--- config.mk ---
export PLATFORM = asap7
export DESIGN_NAME = frontend_output_arbiter
export DESIGN_NICKNAME = d
export VERILOG_FILES = /design/src/rtl/frontend_output_arbiter.sv
export SDC_FILE = /design/constraint.sdc
export NUM_CORES = 1
export LEC_CHECK = 0
export BUFFER_PORTS_ARGS = -buffer_cell BUFx2_ASAP7_75t_R
export CORE_AREA = 1 1 26.1 26.3
export CORNER = WC
export DETAILED_ROUTE_END_ITERATION = 10
export DIE_AREA = 0 0 27.1 27.3
export PLACE_DENSITY = 0.62
export SLEW_MARGIN = 15
export SYNTH_ARGS = -nofsm -noshare
export SYNTH_HDL_FRONTEND = slang
export SYNTH_SLANG_ARGS = --single-unit
--- constraint.sdc ---
# times in ps, capacitances in fF
create_clock -name clk -period 650 [get_ports clk]
set_clock_uncertainty 15 [all_clocks]
set_input_delay 130 -clock clk [delete_from_list [all_inputs] [get_ports clk]]
set_output_delay 130 -clock clk [all_outputs]
set_load 2 [all_outputs]
--- src/rtl/frontend_output_arbiter.sv ---
// Merges N_BLOCKS event streams and the time tag stream into one registered output word.
// Tags win outright; events are served round-robin, and stall holds tags off while events drain.
module frontend_output_arbiter #(
  parameter int DATA_BITS  = 128,
  parameter int N_BLOCKS   = 4,
  parameter int STALL_MAX  = 1023,
  parameter int COUNT_BITS = 16
) (
  input  logic                            clk,
  input  logic                            rst,
  input  logic [N_BLOCKS*DATA_BITS-1:0]   ev_data,
  input  logic [N_BLOCKS-1:0]             ev_valid,
  output logic [N_BLOCKS-1:0]             ev_ready,
  input  logic [DATA_BITS-1:0]            tt_data,
  input  logic                            tt_valid,
  output logic                            tt_ready,
  output logic                            stall,
  output logic [DATA_BITS-1:0]            out_data,
  output logic                            out_valid,
  input  logic                            out_ready,
  output logic [COUNT_BITS-1:0]           ev_count_last
);

  localparam int PTR_W = $clog2(N_BLOCKS);
  localparam int SC_W  = $clog2(STALL_MAX + 1);
  localparam logic [SC_W-1:0]       SC_MAX  = SC_W'(STALL_MAX);
  localparam logic [COUNT_BITS-1:0] CNT_SAT = '1;
  localparam logic [PTR_W-1:0]      PTR_LAST = PTR_W'(N_BLOCKS - 1);

  logic                   load;
  logic                   ev_acc;
  logic                   any_ev;
  logic                   tt_hold;
  logic [PTR_W-1:0]       ptr;
  logic [PTR_W-1:0]       grant_idx;
  logic [PTR_W-1:0]       ptr_nxt;
  logic [N_BLOCKS-1:0]    grant;
  logic [SC_W-1:0]        stall_cnt;
  logic [COUNT_BITS-1:0]  ev_count;
  logic [DATA_BITS-1:0]   ev_sel;

  function automatic logic [PTR_W-1:0] rr_idx(input logic [PTR_W-1:0] base, input int offs);
    int s;
    s = int'(base) + offs;
    if (s >= N_BLOCKS) s = s - N_BLOCKS;
    return PTR_W'(s);
  endfunction

  // First valid block at or after ptr, wrapping modulo N_BLOCKS
  always_comb begin
    grant     = '0;
    grant_idx = '0;
    any_ev    = 1'b0;
    for (int k = 0; k < N_BLOCKS; k++) begin
      if (!any_ev && ev_valid[rr_idx(ptr, k)]) begin
        any_ev                 = 1'b1;
        grant_idx              = rr_idx(ptr, k);
        grant[rr_idx(ptr, k)]  = 1'b1;
      end
    end
  end

  always_comb begin
    ev_sel = '0;
    for (int i = 0; i < N_BLOCKS; i++) begin
      if (grant[i]) ev_sel = ev_data[i*DATA_BITS +: DATA_BITS];
    end
  end

  assign ptr_nxt  = (grant_idx == PTR_LAST) ? '0 : grant_idx + PTR_W'(1);
  assign load     = ~out_valid | out_ready;
  assign tt_ready = load & tt_valid;
  assign ev_ready = (load & ~tt_valid) ? grant : '0;
  assign ev_acc   = |ev_ready;

  // stall never looks at tt_valid, which breaks the loop through the tag counter
  assign stall = ~tt_hold & (|ev_valid) & (stall_cnt != SC_MAX);

  always_ff @(posedge clk) begin
    if (rst) begin
      out_valid     <= 1'b0;
      out_data      <= '0;
      ptr           <= '0;
      stall_cnt     <= '0;
      tt_hold       <= 1'b0;
      ev_count      <= '0;
      ev_count_last <= '0;
    end else begin
      if (tt_ready) begin
        out_data      <= tt_data;
        out_valid     <= 1'b1;
        ev_count_last <= ev_count;
        ev_count      <= '0;
      end else if (ev_acc) begin
        out_data  <= ev_sel;
        out_valid <= 1'b1;
        ptr       <= ptr_nxt;
        if (ev_count != CNT_SAT) ev_count <= ev_count + COUNT_BITS'(1);
      end else if (load) begin
        out_valid <= 1'b0;
      end

      if (stall) stall_cnt <= stall_cnt + SC_W'(1);
      else       stall_cnt <= '0;

      // A tag already released by the counter must not be stalled again
      if (tt_valid & ~tt_ready)     tt_hold <= 1'b1;
      else if (tt_valid & tt_ready) tt_hold <= 1'b0;
    end
  end

endmodule

### Yosys cells after proc, flatten, opt, wreduce, memory -nomap -nowiden

Cells that the tools add are included.

| word-level totals | value |
|---|---|
| register bits after elaboration | 174 |
| bits in latches | 0 |
| bits in writable memories | 0 |
| memory bits (read-only) | 0 |
| input port bits | 648 |
| output and inout bits | 151 |
| word-level logic and storage cells | 118 |
| memories kept | 0 |

| operators by class | value |
|---|---|
| add/subtract/negate cells | 10 |
| $mul | 0 |
| divide/modulo/power cells | 0 |
| order comparisons | 16 |
| equal/unequal tests | 3 |
| shift operators | 0 |
| mux-type cells | 48 |
| bitwise operators | 15 |
| reductions and logical operators | 19 |

Operators by type and width:

| kind | count |
|---|---|
| $mux 128 | 6 |
| $mux 2 | 13 |
| $lt 2x3->1 const B | 8 |
| $mux 4 | 5 |
| $add 16x1->16 const B | 1 |
| $mux 1 | 16 |
| $ne 16x16->1 const B | 1 |
| $or 4x4->4 | 3 |
| $add 10x1->10 const B | 1 |
| $ne 10x10->1 const B | 1 |
| $ge 3x3->1 const B | 3 |
| $bmux 1 s2 | 4 |
| $demux 1 s2 | 4 |
| $ge 2x1->1 const B | 4 |
| $reduce_or 4->1 | 2 |
| $sub 2x1->2 const B | 4 |
| $logic_and 1x1->1 | 7 |
| $add 2x2->3 const B | 2 |
| $and 1x1->1 | 6 |
| $not 1->1 | 5 |
| $reduce_and 2->1 | 2 |
| $reduce_bool 2->1 | 2 |
| $reduce_or 2->1 | 2 |
| $add 2x1->3 const B | 1 |
| 6 further kinds | 8 |

### Depth between registers and ports, before layout

Gate-level depths: netlist of run 1.

| depth | value |
|---|---|
| depth in word-level cells | 26 |
| gate-level depth with buffers | 9 |

### Worst setup path after synthesis of run 1

OpenSTA, ideal clock, no wires.

| path | value |
|---|---|
| path type | input to output |
| start | in ev_valid[1] |
| end | out ev_ready[3] |
| arrival | 369.5 ps |
| path slack | 135.5 ps |
| cell stages on the path | 6 |
| cells stage by stage | BUFx3 OR2x2 AOI221x1 BUFx2 BUFx3 AND2x2 |

| on the way | value |
|---|---|
| longest elaborated chain between the ends | 13 |

RTL lines:

| what | line | RTL |
|---|---|---|
| start: declaration | 12 | `input logic [N_BLOCKS-1:0] ev_valid,` |
| $bmux 1 s2 | 55 | `if (!any_ev && ev_valid[rr_idx(ptr, k)]) begin` |
| $mux 1 (implied by the code) | 55 |  |
| $mux 1 | 55 |  |
| $logic_not 1->1 | 55 |  |
| $logic_and 1x1->1 | 55 |  |
| $mux 1 | 55 |  |
| $logic_not 1->1 | 55 |  |
| $logic_and 1x1->1 | 55 |  |
| $mux 1 | 55 |  |
| $logic_not 1->1 | 55 |  |
| $logic_and 1x1->1 | 55 |  |
| $mux 4 (*) | 55 |  |
| $mux 4 (*) | 73 | `assign ev_ready = (load & ~tt_valid) ? grant : '0;` |
| end: declaration | 13 | `output logic [N_BLOCKS-1:0] ev_ready,` |

Every way passes the cells marked *; elsewhere a longest branch is shown, timed or not. The select of a mux whose other input is x is not followed.

### Worst setup path in the final report of run 1

| path | value |
|---|---|
| start | reg stall_cnt[3] |
| end | out stall |

| on the way | value |
|---|---|
| longest elaborated chain between the ends | 2 |

RTL lines:

| what | line | RTL |
|---|---|---|
| start: declaration | 38 | `logic [SC_W-1:0] stall_cnt;` |
| start signal: assignment | 103 | `if (stall) stall_cnt <= stall_cnt + SC_W'(1);` |
| $ne 10x10->1 | 77 | `assign stall = ~tt_hold & (\|ev_valid) & (stall_cnt != SC_MAX);` |
| $and 1x1->1 | 77 |  |
| end: declaration | 17 | `output logic stall,` |

Every way passes these cells.

==> flow_summary_export.csv, run 1 <==
group,metric,value,unit
run_status,status,"finished, final reports clean",
worst_setup_path,crit_top_cell,"OR5x1",
placed_design,dp.cells,2307,
power,power_leakage,3045,nW
drt,detail_route.wl_per_cell,3.148,um
clocking,root_buffer,"BUFx8",
global_route,track_usage,11.50,%
timing,period_needed,638.6,ps
drt,ant_nets,0,
drt,wl,7416,um
power,power.total,885.7,uW
floorplanning,initial_core_util,27.77,%
power,p_per_area,3701,mW/mm^2
synthesis,synthTopCellsByArea,"DFFHQNx1 29%, AO222x2 13%, OA211x2 10%",
timing,period_share,98.25,%
layout,nets,2805,
worst_setup_path,slowest_delay,88,ps
global_route,grt_first_pass_wirelength,10480,um
synthesis,synth_top_area_cell,"DFFHQNx1",
worst_setup_path,path_class,"register to output port",
timing,slew_violations,0,
layout,fin_cells,2356,
layout,nFillCells,3079,
floorplanning,design.die.area,739.8,sq um
worst_setup_path,crit_path_end_kind,"output port",
drt,dr_total_vias,18620,
synthesis,ys.flop_type,"DFFHQNx1",
global_route,grt-ovfl-total,0,
layout,antenna_cells,0,
placed_design,gp_congestion,0.6257,
drt,m2_length,2508,um
hold_path,hold_class,"input port to register",
placed_design,dp_hpwl,5679,um
timing,slew_headroom,9.687,%
hold_path,hold_end,"tt_hold$_SDFFE_PP0P_",
drt,dr.pass1.iters,4,
synthesis,synth_seq_cells,174,
layout,area_growth_syn_to_layout,37.00,%
drt,drc_errors,0,
synthesis,netlist.area_leader.share,29.04,%
timing,hold_viol,0,
layout,multiInputGateArea,102.0,sq um
timing,clock.fmax,1.566,GHz
drt,drt_iter0_markers,359,
synthesis,synth_cells,1432,
worst_setup_path,critPathMaxFanout,5,
synthesis,synth_cell_types,32,
timing,worst_pin_slew,289.0,ps
synthesis,ys_seq_area_share,29.04,%
timing,whs,20.50,ps
worst_setup_path,rr_endpoint,"out_data[80]$_SDFFE_PP0P_",
floorplanning,core,629.2,sq um
clocking,cts_hold_buf,0,
worst_setup_path,r2r_slack,47,ps
global_route,grt_pass1_vias,17440,
worst_setup_path,crit_slowest_cell,"DFFHQNx1",
floorplanning,die_y,27.30,um
worst_setup_path,path_cells,"OR5x1 -> OR5x1 -> OA211x2 -> BUFx2",
placed_design,post-place-ws,45.48,ps
worst_setup_path,r2r_cells,9,
synthesis,synth_area,174.7,sq um
worst_setup_path,cp.arrival,494,ps
layout,fin_util,38.04,%
synthesis,ys_async_sr_fraction,0,%
floorplanning,row_count,93,
clocking,clock-sinks,174,
placed_design,port_buffers,798,
timing,layout_setup_ws,11.37,ps
global_route,grt_start_max_net_pins,68,
floorplanning,fp.dieW,27.10,um
worst_setup_path,required,505,ps
power,max-vdd-ir-drop,1.591,mV
synthesis,ys_top_cells_by_count,"174 x DFFHQNx1, 162 x AO21x1, 157 x INVx1, 150 x BUFx2, 150 x OA211x2",
clocking,clk_latency,136,ps
layout,seq_area,50.75,sq um
layout,drive_above_1_share,67.28,%
drt,via_per_inst,7.902,
hold_path,worst_hold_path.num_cells,2,
drt,m3_length,3100,um
worst_setup_path,r2r-start,"ptr[1]$_SDFFE_PP0P_",
clocking,ctsLongestPathBuffers,2,
floorplanning,ios,799,
clocking,htree_num_levels,4,
placed_design,placed_area,229.9,sq um
synthesis,mappedNetlistNets,2080,
worst_setup_path,cp-start-kind,"register",
timing,setup_tns,0,ps
layout,design_area,239.3,sq um
synthesis,syn_avg_cell_area,0.1220,sq um
synthesis,yosysWarnings,1,
synthesis,yosysMostFrequentCell,"DFFHQNx1",
drt,wl_m4,1191,um
timing,setup_viol,0,
hold_path,hold_start,"tt_valid",
clocking,cts_tree,"built",
clocking,path_clk_slew,22,ps
clocking,numCtsBuffers,17,
run,cap_violations,0,
-- registers in the layout (all words and copies together) (netlist names) --
| name | cells |
|---|---|
| out_data | 128 |
| ev_count_last | 16 |
| out_valid | 1 |
| stall_cnt | 10 |
| ev_count | 16 |
| ptr | 2 |
| tt_hold | 1 |
-- area by class of cell --
type | instances | area share, %
multi-input combinational | 928 | 42.63
timing repair buffer | 875 | 27.54
sequential | 174 | 21.21
inverter | 161 | 3.034
clock buffer | 22 | 2.479
tap | 186 | 2.266
clock inverter | 10 | 0.8407
-- power breakdown --
| group | switching (mW) | internal (mW) | total (mW) |
|---|---|---|---|
| Sequential | 0.0163 | 0.284 | 0.300 |
| Clock | 0.119 | 0.163 | 0.282 |
| Combinational | 0.132 | 0.169 | 0.303 |
| Total | 0.267 | 0.616 | 0.886 |
-- worst max-delay path by stage --
stage,start,cells after the start,to,slack (ps)
finish,stall_cnt[3]$_SDFF_PP0_,4,stall,11
global route,stall_cnt[3]$_SDFF_PP0_,4,stall,-2
CTS,ptr[1]$_SDFFE_PP0P_,6,ev_ready[2],2
detailed placement,ev_valid[2],8,out_data[101]$_SDFFE_PP0P_,45
global placement,ev_valid[0],7,ev_ready[2],53
floorplan,ev_valid[1],6,ev_ready[3],136
-- cells in the final DEF (no fill, tap or decap), types with 16 or more instances in the layout --
cell type	instances
AO21x1	162
NOR2x1	135
BUFx6f	19
AO222x2	128
BUFx2	836
BUFx16f	16
AO21x2	100
NAND2x1	30
DFFHQNx1	173
INVx1	155
OA211x2	150
OA21x2	135
-- metal layers --
layer  vias to the layer above  part of all wire [%]  track usage [%]
M3                        1853                    42            20.62
M5                           0                   8.3            5.092
M6                           0                     0                0
M4                         525                    16            6.631
M1                        6714                     -                -
M7                           -                     0                0
M2                        9524                    34            24.58
-- cells by family (layout without fill, tap and decap cells) --
family	count (synthesis)	in the layout	share of synthesized area [%]
simple gates	232	232	12.02
buf+inv	330	1068	12.59
xor+xnor	9	9	0.8262
compound gates	687	687	45.53
flops	174	174	29.04
-- timing repair --
| action | 4_1_cts | 5_1_grt |
|---|---|---|
| gates resized for setup | 2 | 6 |
| pin swaps | 1 | 2 |
| setup buffers | 6 | 11 |
| endpoints found under the setup margin | 3 | 4 |
-- worst max-delay path, delay by kind of cell, from the launching register on --
kind | cells | cell delay [ps]
AND/OR/NAND/NOR | 2 | 165
flip-flops | 1 | 88
AO/OA/AOI/OAI | 1 | 66
buffers and inverters | 1 | 42
Note: power is estimated with default switching activity, not from simulation.
==> run 2, diff against run 1 <==
--- a/config.mk
+++ b/config.mk
@@ -5,12 +5,12 @@
 export SDC_FILE = /design/constraint.sdc
 export NUM_CORES = 1
 export LEC_CHECK = 0
-export BUFFER_PORTS_ARGS = -buffer_cell BUFx2_ASAP7_75t_R
 export CORE_AREA = 1 1 26.1 26.3
 export CORNER = WC
 export DETAILED_ROUTE_END_ITERATION = 10
 export DIE_AREA = 0 0 27.1 27.3
-export PLACE_DENSITY = 0.62
+export DONT_BUFFER_PORTS = 1
+export PLACE_DENSITY = 0.51
 export SLEW_MARGIN = 15
 export SYNTH_ARGS = -nofsm -noshare
 export SYNTH_HDL_FRONTEND = slang
==> constraint.sdc (replaced) <==
# times in ps, capacitances in fF
create_clock -name clk -period 691 [get_ports clk]
set_clock_uncertainty 15 [all_clocks]
set_input_delay 138.2 -clock clk [delete_from_list [all_inputs] [get_ports clk]]
set_output_delay 138.2 -clock clk [all_outputs]
set_load 2 [all_outputs]
==> flow_summary_export.csv, run 2 (synthesis gave the netlist of run 1 again) <==
group,metric,value,unit
hold_path,hold_start,"rst",
layout,largest_register_ff_count,128,
layout,regMostFlops,"out_data",
global_route,grt_pass1_vias,13140,
timing,grt_setup_unrepaired,"false",
power,max-vdd-ir-drop,1.416,mV
worst_setup_path,r2r_cells,8,
hold_path,worst_hold_path.num_cells,2,
layout,antenna_cells,0,
timing,slew_violations,0,
drt,drt_iter0_markers,467,
clocking,clk_latency,121,ps
worst_setup_path,r2r-start,"ptr[1]$_SDFFE_PP0P_",
timing,worst_pin_slew,241.2,ps
timing,slew_headroom,24.63,%
drt,detail_route.wl_per_cell,4.263,um
drt,wl_m4,1164,um
layout,layout_commonest_cell,"DFFHQNx1",
timing,hold_viol,0,
clocking,clock-sinks,174,
drt,wl,6535,um
worst_setup_path,rr_endpoint,"out_data[17]$_SDFFE_PP0P_",
hold_path,hold_end,"ev_count[0]$_SDFFE_PP0P_",
placed_design,port_buffers,0,
worst_setup_path,cp.arrival,500,ps
drt,dr_total_vias,14450,
global_route,grt-ovfl-total,0,
layout,nets,1982,
drt,drc_errors,0,
clocking,path_clk_slew,22,ps
run_status,status,"finished, final reports clean",
worst_setup_path,required,538,ps
worst_setup_path,path_class,"register to output port",
hold_path,hold_class,"input port to register",
floorplanning,row_count,93,
global_route,grt_first_pass_wirelength,8842,um
clocking,cts_tree,"built",
placed_design,dp_hpwl,5096,um
power,p_per_area,4290,mW/mm^2
floorplanning,fp.dieW,27.10,um
drt,via_per_inst,9.427,
floorplanning,core,629.2,sq um
floorplanning,ios,799,
layout,area_growth_syn_to_layout,2.645,%
clocking,cts_hold_buf,0,
worst_setup_path,crit_path_end_kind,"output port",
timing,setup_tns,0,ps
layout,top_regs,"out_data: 128 flops, ev_count: 16 flops, ev_count_last: 16 flops",
power,power_leakage,2165,nW
layout,final_cell_mix,"172 x DFFHQNx1, 162 x AO21x1, 156 x INVx1",
floorplanning,die_y,27.30,um
timing,setup_viol,0,
timing,whs,11.56,ps
drt,m3_length,2660,um
clocking,numCtsBuffers,17,
worst_setup_path,r2r_slack,66,ps
timing,period_share,94.53,%
drt,ant_nets,0,
layout,drive_above_1_share,47.29,%
drt,m2_length,2079,um
clocking,ctsLongestPathBuffers,2,
run,cap_violations,0,
global_route,grt_start_max_net_pins,132,
timing,clock.fmax,1.531,GHz
timing,period_needed,653.2,ps
drt,dr.pass1.iters,5,
worst_setup_path,cp-start-kind,"register",
clocking,htree_num_levels,4,
global_route,track_usage,10.01,%
floorplanning,initial_core_util,27.77,%
floorplanning,design.die.area,739.8,sq um
clocking,root_buffer,"BUFx8",
placed_design,gp_congestion,0.6194,
worst_setup_path,critPathMaxFanout,72,
[run 2: through the flow]
step           util, %  worst slack [ps]  total power [mW]  instances  instance area, sq um
2_1_floorplan        -             160.1            0.4786       1432                 174.7
3_3_place_gp     26.99             103.4            0.4909       1495                 169.8
3_5_place_dp     26.99             99.58            0.4906       1495                 169.8
4_1_cts          28.30             5.859            0.7680       1527                 178.1
5_1_grt          28.50             17.33            0.7926       1533                 179.3
6_report         28.50             37.80            0.7692       1533                 179.3
[run 2: metal layers]
metal	track usage (%)	share of wire, %	vias up
M7	0	0.015	-
M6	0.1928	0.34	10
M5	5.081	9.3	18
M4	7.506	18	536
M3	17.61	41	1481
M2	19.52	32	7338
M1	-	-	5068
[run 2: critical path, cell delays in order, from the launching register on]
cell,delay (ps)
DFFHQNx2,111
BUFx6f,42
AO21x1,33
AOI221x1,36
BUFx6f,62
AND2x2,69
[run 2: power breakdown]
group | switching, mW | leakage, nW | internal, mW | total [mW]
clock network | 0.110 | 161 | 0.168 | 0.278
logic | 0.103 | 1520 | 0.103 | 0.208
registers | 0.0151 | 480 | 0.267 | 0.282
[run 2: how the worst max path moves through the flow]
stage,start,endpoint,slack [ps],depth (start not counted)
floorplan,ev_valid[1],ev_ready[3],160,6
CTS,ptr[1]$_SDFFE_PP0P_,ev_ready[2],6,5
detailed placement,ev_valid[2],out_data[76]$_SDFFE_PP0P_,100,6
global route,ptr[1]$_SDFFE_PP0P_,ev_ready[3],17,5
global placement,ev_valid[2],out_data[66]$_SDFFE_PP0P_,103,6
finish,ptr[1]$_SDFFE_PP0P_,ev_ready[3],38,5
[run 2: area by class of cell]
class,instances,area [sq um]
fillers,2809,449.8
multi-input cells,928,102.0
flip-flops and latches,174,50.77
inverters,161,7.246
clock buffers,22,6.532
repair buffers,52,5.701
well taps,186,5.424
clock inverters,10,1.677
[run 2: timing repair]
item                       in CTS  in global routing
pin swaps                       0                  0
setup buffers                   0                  4
setup endpoints to repair       1                  1
resized for setup               2                  0
cloned                          0                  0
